<file path="src/rtl/mem_word_ctrl_pkg.sv">
// rtl/mem_word_ctrl_pkg.sv - shared state encoding and cell defaults for the word sequencer
package mem_word_ctrl_pkg;

    localparam int CELL_SIZE_DEF  = 8;
    localparam int WORD_CELLS_DEF = 4;

    typedef enum logic [1:0] {
        ST_IDLE   = 2'd0,
        ST_ACCESS = 2'd1,
        ST_RESP   = 2'd2
    } state_t;

endpackage

</file>
<file path="src/rtl/mem_word_ctrl.sv">
// rtl/mem_word_ctrl.sv - splits a 1..4 cell word request into single-cell generic_mem accesses
module mem_word_ctrl
    import mem_word_ctrl_pkg::*;
#(
    parameter int log2_number_of_cells = 8,
    parameter int addr_size            = 32,
    parameter int cell_size            = CELL_SIZE_DEF,
    parameter int word_cells           = addr_size / cell_size
) (
    input  logic                 clk,
    input  logic                 rst,
    input  logic                 req_valid,
    output logic                 req_ready,
    input  logic                 req_we,
    input  logic [1:0]           req_len,
    input  logic [addr_size-1:0] req_addr,
    input  logic [addr_size-1:0] req_wdata,
    output logic                 rsp_valid,
    input  logic                 rsp_ready,
    output logic [addr_size-1:0] rsp_rdata,
    output logic                 rsp_err,
    output logic [addr_size-1:0] mem_addr,
    output logic [cell_size-1:0] mem_wdata,
    input  logic [cell_size-1:0] mem_rdata,
    output logic                 mem_we,
    output logic                 mem_re
);

    localparam int IDX_W = $clog2(word_cells);

    state_t               state;
    logic [IDX_W-1:0]     idx;
    logic                 we_q;
    logic [1:0]           len_q;
    logic [addr_size-1:0] addr_q;
    logic [addr_size-1:0] wdata_q;
    logic [addr_size-1:0] rdata_q;

    // One extra bit so a base address near the top of the 32-bit space cannot wrap past the check.
    logic [addr_size:0] req_end;
    logic [addr_size:0] mem_limit;
    logic               range_fail;

    assign req_end    = {1'b0, req_addr} + (addr_size + 1)'(req_len);
    assign mem_limit  = (addr_size + 1)'(1) << log2_number_of_cells;
    assign range_fail = (req_end >= mem_limit);

    assign rsp_rdata = rdata_q;

    always_ff @(posedge clk) begin
        if (rst) begin
            state     <= ST_IDLE;
            idx       <= '0;
            rsp_valid <= 1'b0;
            rsp_err   <= 1'b0;
            rdata_q   <= '0;
            we_q      <= 1'b0;
            len_q     <= '0;
            addr_q    <= '0;
            wdata_q   <= '0;
        end else begin
            case (state)
                ST_IDLE: begin
                    if (req_valid) begin
                        we_q    <= req_we;
                        len_q   <= req_len;
                        addr_q  <= req_addr;
                        wdata_q <= req_wdata;
                        idx     <= '0;
                        rdata_q <= '0;
                        if (range_fail) begin
                            rsp_err   <= 1'b1;
                            rsp_valid <= 1'b1;
                            state     <= ST_RESP;
                        end else begin
                            rsp_err <= 1'b0;
                            state   <= ST_ACCESS;
                        end
                    end
                end
                ST_ACCESS: begin
                    if (!we_q) begin
                        rdata_q[idx*cell_size +: cell_size] <= mem_rdata;
                    end
                    if (idx == IDX_W'(len_q)) begin
                        rsp_valid <= 1'b1;
                        state     <= ST_RESP;
                    end else begin
                        idx <= idx + 1'b1;
                    end
                end
                ST_RESP: begin
                    if (rsp_ready) begin
                        rsp_valid <= 1'b0;
                        state     <= ST_IDLE;
                    end
                end
                default: state <= ST_IDLE;
            endcase
        end
    end

    // Strobes are gated by rst so a reset cycle can never commit a cell.
    always_comb begin
        req_ready = (state == ST_IDLE);
        mem_addr  = '0;
        mem_wdata = '0;
        mem_we    = 1'b0;
        mem_re    = 1'b0;
        if (state == ST_ACCESS) begin
            mem_addr = addr_q + addr_size'(idx);
            if (we_q) begin
                mem_we    = !rst;
                mem_wdata = wdata_q[idx*cell_size +: cell_size];
            end else begin
                mem_re = !rst;
            end
        end
    end

endmodule

</file>
<file path="config.mk">
export PLATFORM = asap7
export DESIGN_NAME = mem_word_ctrl
export DESIGN_NICKNAME = d
export VERILOG_FILES = /design/src/rtl/mem_word_ctrl_pkg.sv /design/src/rtl/mem_word_ctrl.sv
export SDC_FILE = /design/constraint.sdc
export NUM_CORES = 1
export LEC_CHECK = 0
export ABC_AREA = 1
export BUFFER_PORTS_ARGS = -buffer_cell BUFx4_ASAP7_75t_R
export CAP_MARGIN = 15
export CORE_MARGIN = 2
export CORE_UTILIZATION = 55
export CORNER = WC
export CTS_CLUSTER_SIZE = 40
export DETAILED_ROUTE_END_ITERATION = 10
export GPL_TIMING_DRIVEN = 0
export PLACE_DENSITY = 0.81
export SKIP_CTS_REPAIR_TIMING = 1
export SYNTH_ARGS = -nofsm -noshare
export SYNTH_HDL_FRONTEND = slang
export SYNTH_SLANG_ARGS = --single-unit
</file>
<file path="constraint.sdc">
# times in ps, capacitances in fF
create_clock -name clk -period 1630 [get_ports clk]
set_input_delay 326 -clock clk [delete_from_list [all_inputs] [get_ports clk]]
set_output_delay 326 -clock clk [all_outputs]
set_load 5 [all_outputs]
</file>
# Yosys cells after proc, flatten, opt, wreduce, memory -nomap -nowiden
# Index checks and enable logic that the tools add are counted.
totals:
  register_bits: 105
  input_bits: 79
  out_inout_bits: 77
  wordCells: 60
op_classes:
  add_sub_neg: 4
  magnitude_cmp: 1
  n_eq_ne: 9
  n_shift: 3
  n_mux: 25
  reduce_logical: 9
op_table:
  columns: ["cell", "n"]
  rows:
  - ["$mux W32", 3]
  - ["$pmux W32 S2", 1]
  - ["$neg A5 Y34", 1]
  - ["$shift A8 B34 Y32 const A", 1]
  - ["$shiftx A8 B34 Y32", 1]
  - ["$add A32 B2 Y33", 1]
  - ["$ge A33 B9 Y1 const B", 1]
  - ["$add A32 B2 Y32", 1]
  - ["$bwmux W32", 1]
  - ["$shiftx A32 B6 Y8", 1]
  - ["$mux W8", 2]
  - ["$mux W2", 6]
  - ["$ne A2 B2 Y1 const B", 5]
  - ["$mux W1", 9]
  - ["$reduce_and A3 Y1", 3]
  - ["$pmux W2 S3", 1]
  - ["$reduce_and A5 Y1", 1]
  - ["$pmux W2 S2", 1]
  - ["$pmux W1 S3", 1]
  - ["$reduce_bool A3 Y1", 1]
  - ["$add A2 B1 Y2 const B", 1]
  - ["$eq A2 B1 Y1 const B", 1]
  - ["$eq A2 B2 Y1", 1]
  - ["$eq A2 B2 Y1 const B", 1]
  - ["other kinds (5)", 5]

# Depth between registers and ports, before layout
# Gate-level depths: netlist of the first run.
logic_depth:
  ltp_word: 5
  depth_mapped: 15
  mapped_depth_nobuf: 14

# Worst setup path after synthesis of the first run
# No wires, ideal clock.
synth_path:
  kind: "register -> output"
  from: "register idx[0]"
  to: "output mem_addr[21]"
  arrival_ps: 585.2
  t_required_ps: 1304.0
  path_slack_ps: 718.8
  path_stages_with_launch: 12
  path_buffers: 0
  path_cell_list: "DFFHQNx1 > INVx1 > NAND2x1 > FAx1 > AND3x1 > NAND2x1 > NOR2x1 > AND3x1 > INVx1 > OR3x1 > OR3x1 > AND3x1"
synth_via:
  elab_chain_len: 2
synth_rtl:
  columns: ["element", "line", "rtl"]
  rows:
  - ["start, declared", "mem_word_ctrl.sv:32", "logic [IDX_W-1:0] idx;"]
  - ["start signal, assigned", "mem_word_ctrl.sv:89", "idx <= idx + 1'b1;"]
  - ["$add A32 B2 Y32", "mem_word_ctrl.sv:111", "mem_addr = addr_q + addr_size'(idx);"]
  - ["$mux W32", "mem_word_ctrl.sv:110", "if (state == ST_ACCESS) begin"]
  - ["end, declared", "mem_word_ctrl.sv:22", "output logic [addr_size-1:0] mem_addr,"]
# Every way passes these cells.

# Worst setup path in the final report of the first run
# Ends and elaborated chain as after synthesis.

==> impl_metrics.py, run 1 <==
metrics = {
    "run_status": {
        "outcome": "finished clean",
    },
    "worst_setup_path": {
        "critPathArrivalTime_ps": 810,
        "critical-path-top-delay-family": "simple AND/OR/NAND/NOR gates",
        "path_common_cell": "AND3x1",
        "timing.critical_path.required_ps": 1304,
        "rrSetupSlack_ps": 1142,
        "cp_num_buf_inv": 3,
        "critical_path_cell_sequence": "INVx1 -> NAND2x1 -> FAx1 -> AND3x1 -> NAND2x1 -> NOR2x1 -> AND3x1 -> INVx1 -> OR3x1 -> OR3x1 -> AND3x1 -> BUFx4",
        "timing.reg2reg.worst_path_depth": 9,
        "worst_setup_path_end_kind": "primary output",
        "startpoint_type": "flop",
        "category_of_the_most_critical_setup_path": "reg -> out",
        "worst_r2r_endpoint": "rsp_valid$_SDFFE_PP0P_",
        "worst-path-max-fanout": 10,
        "critical_path.reg2reg.startpoint": "state[1]$_SDFFE_PP0P_",
        "worst_setup_path_startpoint": "idx[0]$_SDFFE_PP0P_",
        "critPathSlowestCell": "DFFHQNx1",
        "cp_slowest_stage_delay_ps": 110,
    },
    "sta": {
        "setup_tns_ps": 0,
        "share_of_the_cycle_needed_by_the_critical_path_after_routing": 0.697,
        "tightestPinTransition_ps": 114,
        "post-route-worst-setup-slack_ps": 494,
        "slew_viols_final": 0,
        "timing.max_slew.rel_slack": 0.644,
        "fmax_mhz": 881,
        "final_period_minus_worst_setup_slack_ps": 1136,
        "finalHoldViolCount": 0,
        "timing.final.setup_violations": 0,
        "final.setup_skew_ps": 7.00,
        "rsz0062_at_grt": "false",
    },
    "route": {
        "first_iter_violations": 183,
        "drc": 0,
        "drtAntennaViolNets": 0,
        "route.vias.total": 7802,
        "totalWireLength_mm": 2.39,
        "route.detailed.vias_per_inst": 7.18,
        "wl_per_cell_um": 2.20,
        "detailedRoute.firstPassIterationCount": 4,
    },
    "die": {
        "num_rows": 48,
        "die_h_um": 17.2,
        "core_area_um2": 169,
        "start_util": 0.563,
        "chipWidth_um": 17.2,
        "dieArea_um2": 295,
        "io_pins": 156,
    },
    "grt": {
        "grt_pass1_vias": 7180,
        "grt_first_pass_wirelength_mm": 3.74,
        "global_route.usage.total": 0.0970,
        "grt_max_degree": 17,
        "aggregate_global_routing_overflow": 0,
    },
    "synth": {
        "synth-warning-count": 1,
        "post_synth_instance_area_um2": 95.4,
        "synthTopCellsByArea": "DFFHQNx1 (32%), OA21x2 (15%), INVx1 (6.1%)",
        "synth_flop_cell": "DFFHQNx1",
        "synth_async_sr_flop_share": 0,
        "synth.yosys.seq_area_share": 0.321,
        "flip_flop_and_latch_count_after_synthesis": 105,
        "synth_top_area_frac": 0.321,
        "synthesis.area_per_instance_um2": 0.116,
        "yosysUniqueCellTypes": 29,
        "syn-num-nets": 903,
        "synth_cells": 823,
        "yosys.area.top_type": "DFFHQNx1",
    },
    "placement": {
        "detailedPlacementHpwl_mm": 1.97,
        "finalWeightedCongestion": 0.602,
        "pre_cts_ws_ps": 614,
        "port_buffers": 153,
    },
    "finish": {
        "area_growth_syn_to_layout_pct": 20.9,
        "antennaDiodeCount": 0,
        "share_of_layout_cells_above_drive_strength_1": 0.448,
        "final_net_count": 1067,
    },
    "pwr": {
        "internal-power_mw": 0.109,
        "sw_frac_of_total": 0.331,
        "power.net_switching_mw": 0.0546,
        "pwr-share-seq": 0.451,
        "vdd_ir_drop_max_v": 0.000553,
        "power.clock.fraction": 0.191,
        "post-layout-total-power_mw": 0.165,
        "pwr-share-comb": 0.358,
        "p_leak_nw": 1610,
        "powerDensity_nw_per_um2": 1430,
    },
    "clock_tree": {
        "cts.reportedPaths.clkPinSlew_ps": 44,
        "htree_levels": 3,
        "clock_tree.buffer_depth": 2,
        "worst_skew_pair.late_latency_ps": 98,
        "cts-buffers-inserted": 9,
        "clock_sinks": 105,
        "clk_root_buf": "BUFx4",
        "tritoncts": "done",
    },
    "hold_path": {
        "hold-path-endpoint": "addr_q[16]$_SDFFE_PP0P_",
        "hold_path_startpoint": "addr_q[16]$_SDFFE_PP0P_",
        "hold_depth": 1,
        "worstHoldPathType": "reg -> reg",
    },
    "run": {
        "cap_viol_max_count": 0,
    },
}
## through the flow
stage	util	hold slack, ps	std cells	area (um2)
6_report	0.681	88.6	1087	115
5_1_grt	0.681	94.1	1087	115
4_1_cts	0.681	89.2	1087	115
3_5_place_dp	0.672	90.3	1072	114
3_3_place_gp	0.672	89.0	1072	114
2_1_floorplan	-	85.7	823	95.4
## registers in the layout, indices dropped and copies added, names as in the netlist
| signal | flops |
|---|---|
| state | 2 |
| we_q | 1 |
| idx | 2 |
| len_q | 2 |
| wdata_q | 32 |
| rsp_rdata | 32 |
| rsp_err | 1 |
| rsp_valid | 1 |
| addr_q | 32 |
## area by class of cell
cell class,count,area [um2]
buffer,51,3.86
clock inverter,3,0.292
clock buffer,12,1.27
sequential,105,30.6
multi-input combinational,533,55.1
timing repair buffer,153,15.6
inverter,134,5.86
tap,96,2.80
fill,987,54.0
## synth_stat cells, drive strengths merged (12+ instances only)
cell      n
AO22     16
INV     134
DFFHQN  105
BUF      51
NAND2    60
NOR2     64
OA21    140
AND3     45
AO32     32
AO21     24
AND2     51
AOI21    25
OAI21    12
## layout by cell type, fill, tap and decap left out
cell,netlist,final
AO32x1,32,32
OA21x2,140,140
OAI21x1,12,12
INVx3,0,1
XNOR2x1,1,1
INVx5,0,1
FAx1,1,1
AO22x1,16,16
OA211x2,10,10
AOI21x1,25,25
NAND3x1,8,8
AND4x1,9,9
NOR2x1,59,59
OR5x1,1,1
AO21x1,24,24
DFFHQNx1,105,105
OR3x1,8,8
BUFx4,0,162
NOR3x1,8,8
XNOR2x2,4,4
AND2x2,51,51
AND3x1,45,45
AND5x1,3,3
BUFx4f,0,3
NAND2x2,8,8
BUFx6f,2,2
XOR2x2,7,7
NOR2x2,5,5
INVx1,134,134
BUFx2,49,49
INVx6,0,1
XOR2x1,2,2
OR4x1,2,2
NAND2x1,52,52
## power by group through the flow
stage	Clock, mW	Combinational [mW]	Sequential (mW)
floorplan	0	0.0447	0.0767
detailed placement	0	0.0586	0.0772
global route	0.0334	0.0617	0.0749
CTS	0.0315	0.0588	0.0745
global placement	0	0.0583	0.0771
finish	0.0315	0.0591	0.0745
## cells by family (layout without fill, tap and decap cells)
logic type | after synthesis | after routing | share of synthesized area
AOI/OAI and AO/OA | 259 | 259 | 0.290
xor gates and xnor gates | 14 | 14 | 0.0240
adders and majority gates | 1 | 1 | 0.00214
buffers and inverters | 185 | 353 | 0.102
DFF | 105 | 105 | 0.321
and+or+nand+nor | 259 | 259 | 0.261
## worst max path at each step
stage	to	slack [ps]	cells past startpoint
floorplan	mem_addr[21]	719	11
global placement	mem_addr[31]	623	13
detailed placement	mem_addr[31]	614	13
CTS	mem_addr[31]	499	13
global route	mem_addr[31]	458	13
finish	mem_addr[21]	494	12
## per-layer routing
metal  GRT usage  vias up  share of wire  wire length (um)
M2         0.221     4093           0.38               904
M1             -     3058              -                 -
M7             0        -              0                 0
M4        0.0338       92           0.12               294
M6             0        0              0                 0
M3         0.182      559           0.45              1070
M5        0.0359        0          0.051               122
(Power assumes the default switching activity.)
==> run 2, diff against run 1 <==
--- a/config.mk
+++ b/config.mk
@@ -5,7 +5,7 @@
 export SDC_FILE = /design/constraint.sdc
 export NUM_CORES = 1
 export LEC_CHECK = 0
-export ABC_AREA = 1
+export ABC_AREA = 0
 export BUFFER_PORTS_ARGS = -buffer_cell BUFx4_ASAP7_75t_R
 export CAP_MARGIN = 15
 export CORE_MARGIN = 2
==> constraint.sdc (replaced) <==
# times in ps, capacitances in fF
create_clock -name clk -period 1140 [get_ports clk]
set_input_delay 228 -clock clk [delete_from_list [all_inputs] [get_ports clk]]
set_output_delay 228 -clock clk [all_outputs]
set_load 5 [all_outputs]
==> run 2 against run 1 <==
Sequential power increased by 33%. Hold slack improved by 14 ps. Sequential share of layout area increased by 0.36 points. Synthesized cell count decreased by 6.1%. Non-clock buffer count increased by 80. Count of clock-buffer cells in the layout unchanged. Setup slack got worse by 460 ps. Sequential cell count unchanged. Area after synthesis decreased by 3.0%. First-iteration DRC count increased by 14%. Global-route usage about the same. Highest routed layer unchanged. Clock power increased by 63%.
==> impl_metrics.py, run 2 <==
metrics = {
    "run_status": {
        "outcome": "finished clean",
    },
    "finish": {
        "ff_latch_area_um2": 30.6,
        "area_growth_syn_to_layout_pct": 23.0,
        "mostFrequentLayoutCell": "BUFx4",
        "final_util": 0.695,
        "multiInputGateArea_um2": 49.7,
        "finish.cell_count_without_fillers": 1046,
        "layout.filler_cells": 901,
        "share_of_layout_cells_above_drive_strength_1": 0.528,
        "final_cell_mix": "BUFx4 (162), BUFx2 (128), DFFHQNx1 (105)",
        "final_net_count": 1027,
        "antennaDiodeCount": 0,
    },
    "pwr": {
        "powerDensity_nw_per_um2": 1740,
        "vdd_ir_drop_max_v": 0.000668,
        "p_leak_nw": 1670,
        "post-layout-total-power_mw": 0.198,
    },
    "route": {
        "dr_wl_m4_um": 295,
        "detailedRoute.firstPassIterationCount": 4,
        "route.detailed.vias_per_inst": 7.29,
        "route.vias.total": 7630,
        "first_iter_violations": 209,
        "totalWireLength_mm": 2.35,
        "drtAntennaViolNets": 0,
        "wl_per_cell_um": 2.25,
        "drc": 0,
        "m3RoutedLength_mm": 1.06,
        "detail_route.wirelength.m2_um": 848,
    },
    "hold_path": {
        "worstHoldPathType": "reg -> reg",
        "hold_path_startpoint": "rsp_rdata[15]$_SDFFE_PP0P_",
        "hold-path-endpoint": "rsp_rdata[15]$_SDFFE_PP0P_",
        "hold_depth": 2,
    },
    "sta": {
        "tightestPinTransition_ps": 186,
        "fin_worst_hold_slack_ps": 102,
        "final_period_minus_worst_setup_slack_ps": 1108,
        "share_of_the_cycle_needed_by_the_critical_path_after_routing": 0.972,
        "rsz0062_at_grt": "false",
        "fmax_mhz": 903,
        "timing.final.setup_violations": 0,
        "slew_viols_final": 0,
        "finalHoldViolCount": 0,
        "timing.max_slew.rel_slack": 0.419,
        "final.setup_skew_ps": 6.62,
    },
    "synth": {
        "synth_flop_cell": "DFFHQNx1",
        "synthMostInstantiatedCell": "BUFx2",
        "yosys.area_share.xor_xnor": 0.0260,
        "yosysUniqueCellTypes": 37,
        "synthesis.area_per_instance_um2": 0.120,
        "synth.yosys.seq_area_share": 0.331,
        "synth_cells": 773,
        "largest_family_of_logic_cells_by_synthesized_area": "simple AND/OR/NAND/NOR gates",
        "post_synthesis_share_of_cell_area_spent_on_and_or_nand_and_nor_gates": 0.285,
        "post_synth_instance_area_um2": 92.5,
        "synth_async_sr_flop_share": 0,
        "synthTopCellsByArea": "DFFHQNx1 (33%), OA211x2 (11%), BUFx2 (9.3%)",
        "flip_flop_and_latch_count_after_synthesis": 105,
        "synth-adder-area-share": 0.00221,
        "synth-warning-count": 1,
        "yosys.area.top_type": "DFFHQNx1",
        "ys_top_cells_by_count": "BUFx2 (118), DFFHQNx1 (105), NAND2x1 (96)",
        "syn-num-nets": 853,
        "synth_top_area_frac": 0.331,
        "synth_compound_gate_area_share": 0.224,
    },
    "grt": {
        "grt_first_pass_wirelength_mm": 3.61,
        "aggregate_global_routing_overflow": 0,
        "grt_max_degree": 18,
        "grt_pass1_vias": 7092,
        "global_route.usage.total": 0.0969,
    },
    "run": {
        "cap_viol_max_count": 0,
    },
    "clock_tree": {
        "tritoncts": "done",
        "worst_skew_pair.late_latency_ps": 98,
        "clock_sinks": 105,
        "clock_tree.buffer_depth": 2,
        "htree_levels": 3,
        "cts-buffers-inserted": 9,
        "cts.reportedPaths.clkPinSlew_ps": 48,
        "clk_root_buf": "BUFx4",
    },
    "worst_setup_path": {
        "critPathArrivalTime_ps": 880,
        "startpoint_type": "flop",
        "worst_setup_path_end_kind": "primary output",
        "category_of_the_most_critical_setup_path": "reg -> out",
        "critical_path.reg2reg.startpoint": "state[1]$_SDFFE_PP0P_",
        "rrSetupSlack_ps": 668,
        "timing.reg2reg.worst_path_depth": 8,
        "worst_r2r_endpoint": "addr_q[27]$_SDFFE_PP0P_",
        "worst-path-max-fanout": 10,
        "timing.critical_path.required_ps": 912,
    },
    "die": {
        "start_util": 0.565,
        "die_h_um": 17.0,
        "num_rows": 47,
        "chipWidth_um": 17.0,
        "core_area_um2": 164,
        "io_pins": 156,
        "dieArea_um2": 288,
    },
    "placement": {
        "port_buffers": 153,
        "numPlacedInstances": 1020,
        "detailedPlacementHpwl_mm": 1.89,
        "finalWeightedCongestion": 0.603,
    },
}
[run 2: cell count changes in the layout (fill, tap and decap cells not counted), moves of 20 or more]
cell	delta
BUFx2	+79
INVx1	-59
OA21x2	-120
NOR2x1	-51
OA211x2	+79
NAND2x1	+44
OAI22x1	+26
AO21x1	-20
OR2x2	+26
AO32x1	-29
[run 2: cells by family after synthesis]
logic type               Yosys count
XOR/XNOR                          15
AND/OR/NAND/NOR                  285
flip-flops                       105
AO/OA/AOI/OAI                    171
buffers and inverters            196
adder cells (fa/ha/maj)            1
[run 2: power by group]
group | switching [mW] | internal, mW | total (mW)
combinational | 0.0198 | 0.0259 | 0.0471
sequential | 0.00571 | 0.0932 | 0.0992
clock | 0.0298 | 0.0217 | 0.0515
total | 0.0553 | 0.141 | 0.198
[run 2: worst max path at each step]
stage                   endpoint  cells past startpoint                start
finish              mem_addr[30]                     12  idx[0]$_SDFFE_PP0P_
global route        mem_addr[30]                     12  idx[0]$_SDFFE_PP0P_
CTS                 mem_addr[30]                     13  idx[0]$_SDFFE_PP0P_
detailed placement  mem_addr[30]                     13  idx[0]$_SDFFE_PP0P_
global placement    mem_addr[30]                     13  idx[0]$_SDFFE_PP0P_
floorplan           mem_addr[30]                     12  idx[0]$_SDFFE_PP0P_
[run 2: final cells by class]
cell class	count	share of cell area
Tap cell	94	0.0241
Sequential cell	105	0.269
Clock buffer	12	0.0136
Timing Repair Buffer	164	0.144
Clock inverter	4	0.00525
Multi-Input combinational cell	472	0.437
Buffer	120	0.0784
Inverter	75	0.0288
[run 2: metal layers]
layer / GRT usage / part of all wire
M2: 0.216 / 0.36
M5: 0.0392 / 0.062
M6: 0 / 0
M3: 0.184 / 0.45
M7: 0 / 0
M4: 0.0348 / 0.13
[run 2: critical path, stage by stage (launching register included)]
cell	delay, ps
DFFHQNx1	88
BUFx6f	38
OR2x2	38
FAx1	48
INVx1	38
OR5x2	105
OR4x2	88
OR5x1	77
BUFx6f	39
OR5x1	91
XOR2x2	61
AND2x4	26
BUFx4	41
[run 2: per-stage QoR]
stage,TNS [ps],worst slack (ps),cell area (um2)
2_1_floorplan,0,143,92.5
3_3_place_gp,0,61.1,111
3_5_place_dp,0,56.7,111
4_1_cts,-200,-60.3,113
5_1_grt,0,5.65,114
6_report,0,32.4,114
==> run 3, diff against run 2 <==
--- a/config.mk
+++ b/config.mk
@@ -8,13 +8,15 @@
 export ABC_AREA = 0
 export BUFFER_PORTS_ARGS = -buffer_cell BUFx4_ASAP7_75t_R
 export CAP_MARGIN = 15
-export CORE_MARGIN = 2
-export CORE_UTILIZATION = 55
+export CELL_PAD_IN_SITES_DETAIL_PLACEMENT = 1
+export CELL_PAD_IN_SITES_GLOBAL_PLACEMENT = 1
+export CORE_MARGIN = 1.5
+export CORE_UTILIZATION = 43
 export CORNER = WC
 export CTS_CLUSTER_SIZE = 40
 export DETAILED_ROUTE_END_ITERATION = 10
 export GPL_TIMING_DRIVEN = 0
-export PLACE_DENSITY = 0.81
+export PLACE_DENSITY_LB_ADDON = 0.1
 export SKIP_CTS_REPAIR_TIMING = 1
 export SYNTH_ARGS = -nofsm -noshare
 export SYNTH_HDL_FRONTEND = slang
==> run 3 against run 2 <==
Global-route usage about the same. Critical path type unchanged. Via count decreased by 1.0%. Sequential power about the same. Critical endpoint unchanged. First-iteration DRC count decreased by 30%. Largest power group unchanged. Core utilization decreased by 15 points. Final cell count increased by 1.1%.
==> impl_metrics.py, run 3 (same netlist as run 2, synthesis figures left out) <==
metrics = {
    "sta": {
        "tightestPinTransition_ps": 191,
        "finalHoldViolCount": 0,
        "share_of_the_cycle_needed_by_the_critical_path_after_routing": 0.980,
        "slew_viols_final": 0,
        "setup_tns_ps": 0,
        "final.setup_skew_ps": 8.10,
        "timing.max_slew.rel_slack": 0.404,
        "fmax_mhz": 895,
        "final_period_minus_worst_setup_slack_ps": 1117,
        "timing.final.setup_violations": 0,
    },
    "finish": {
        "final_util": 0.547,
        "mostFrequentLayoutCell": "BUFx4",
        "final_net_count": 1027,
        "antennaDiodeCount": 0,
        "area_growth_syn_to_layout_pct": 23.8,
        "share_of_layout_cells_above_drive_strength_1": 0.528,
        "final_cell_mix": "BUFx4 (162), BUFx2 (128), DFFHQNx1 (105)",
    },
    "grt": {
        "grt_first_pass_wirelength_mm": 3.82,
        "aggregate_global_routing_overflow": 0,
        "grt_pass1_vias": 7380,
        "grt_max_degree": 19,
        "global_route.usage.total": 0.0966,
    },
    "worst_setup_path": {
        "critical-path-top-delay-family": "simple AND/OR/NAND/NOR gates",
        "path_depth": 12,
        "critPathArrivalTime_ps": 889,
        "critical_path.reg2reg.startpoint": "state[1]$_SDFFE_PP0P_",
        "rrSetupSlack_ps": 659,
        "worst_setup_path_startpoint": "idx[0]$_SDFFE_PP0P_",
        "timing.reg2reg.worst_path_depth": 8,
        "category_of_the_most_critical_setup_path": "reg -> out",
        "worst_setup_path_end_kind": "primary output",
        "critPathSlowestCell": "OR5x2",
        "cp_slowest_stage_delay_ps": 103,
        "startpoint_type": "flop",
        "timing.critical_path.required_ps": 912,
        "worst_r2r_endpoint": "len_q[1]$_SDFFE_PP0P_",
        "worst_setup_path_endpoint": "mem_addr[30]",
        "critical_path_cell_sequence": "BUFx6f -> OR2x2 -> FAx1 -> INVx1 -> OR5x2 -> OR4x2 -> OR5x1 -> BUFx6f -> OR5x1 -> XOR2x2 -> AND2x4 -> BUFx4",
        "cp_num_buf_inv": 4,
        "worst-path-max-fanout": 10,
    },
    "die": {
        "io_pins": 156,
        "start_util": 0.442,
        "core_area_um2": 209,
        "num_rows": 53,
        "dieArea_um2": 312,
        "chipWidth_um": 17.7,
        "die_h_um": 17.7,
    },
    "route": {
        "first_iter_violations": 147,
        "drtAntennaViolNets": 0,
        "route.detailed.vias_per_inst": 7.14,
        "totalWireLength_mm": 2.52,
        "route.vias.total": 7552,
        "drc": 0,
        "wl_per_cell_um": 2.38,
        "detailedRoute.firstPassIterationCount": 4,
    },
    "pwr": {
        "powerDensity_nw_per_um2": 1750,
        "p_leak_nw": 1680,
        "vdd_ir_drop_max_v": 0.000662,
    },
    "placement": {
        "detailedPlacementHpwl_mm": 2.01,
        "port_buffers": 153,
        "finalWeightedCongestion": 0.575,
    },
    "run_status": {
        "outcome": "finished clean",
    },
    "clock_tree": {
        "clock_sinks": 105,
        "worst_skew_pair.late_latency_ps": 101,
        "clock_tree.buffer_depth": 2,
        "cts.reportedPaths.clkPinSlew_ps": 47,
        "tritoncts": "done",
        "cts-buffers-inserted": 9,
        "htree_levels": 3,
        "clk_root_buf": "BUFx4",
    },
    "hold_path": {
        "worstHoldPathType": "reg -> reg",
        "hold_depth": 2,
    },
    "run": {
        "cap_viol_max_count": 0,
    },
}
==> run 3: cell type report <==
class / instances / area (um2)
Fill cell: 1550 / 94.9
Multi-Input combinational cell: 472 / 49.7
Sequential cell: 105 / 30.6
Timing Repair Buffer: 164 / 16.4
Buffer: 120 / 8.92
Inverter: 75 / 3.28
Tap cell: 106 / 3.09
Clock buffer: 12 / 1.55
Clock inverter: 4 / 0.919
==> run 3: how the worst min path moves through the flow <==
stage                                    start                    endpoint  slack [ps]
finish              rsp_rdata[14]$_SDFFE_PP0P_  rsp_rdata[14]$_SDFFE_PP0P_          98
global route        rsp_rdata[15]$_SDFFE_PP0P_  rsp_rdata[15]$_SDFFE_PP0P_         101
CTS                 rsp_rdata[15]$_SDFFE_PP0P_  rsp_rdata[15]$_SDFFE_PP0P_          98
detailed placement  rsp_rdata[15]$_SDFFE_PP0P_  rsp_rdata[15]$_SDFFE_PP0P_          98
global placement    rsp_rdata[15]$_SDFFE_PP0P_  rsp_rdata[15]$_SDFFE_PP0P_          97
floorplan           rsp_rdata[13]$_SDFFE_PP0P_  rsp_rdata[13]$_SDFFE_PP0P_          95
==> run 3: routing by layer <==
metal | vias to the layer above | GRT usage | share of wire | wire (um)
M1 | 2958 | - | - | -
M2 | 4080 | 0.219 | 0.40 | 1010
M3 | 426 | 0.196 | 0.48 | 1200
M4 | 88 | 0.0288 | 0.086 | 217
M5 | 0 | 0.0245 | 0.038 | 95
M6 | 0 | 0 | 0 | 0
M7 | - | 0 | 0 | 0
==> run 3: worst min-delay path, delay by kind of cell (launching register included) <==
kind | cells | cell delay [ps]
flip-flops | 1 | 82
AO/OA/AOI/OAI | 1 | 32
AND/OR/NAND/NOR | 1 | 11
==> run 3: report_power, final <==
part	switching [mW]	total [mW]	internal, mW
Clock	0.0317	0.0542	0.0224
Sequential	0.00572	0.0993	0.0932
Combinational	0.0200	0.0473	0.0259
==> run 3: metrics by stage <==
step	setup WS (ps)	instances	hold WS (ps)	power, mW	cell area, um2
floorplan	143	773	94.8	0.137	92.5
global placement	49.4	1032	96.8	0.149	111
detailed placement	37.7	1032	97.7	0.150	111
CTS	-81.7	1048	97.6	0.201	114
global route	-0.907	1058	101	0.206	114
finish	23.1	1058	97.8	0.201	114
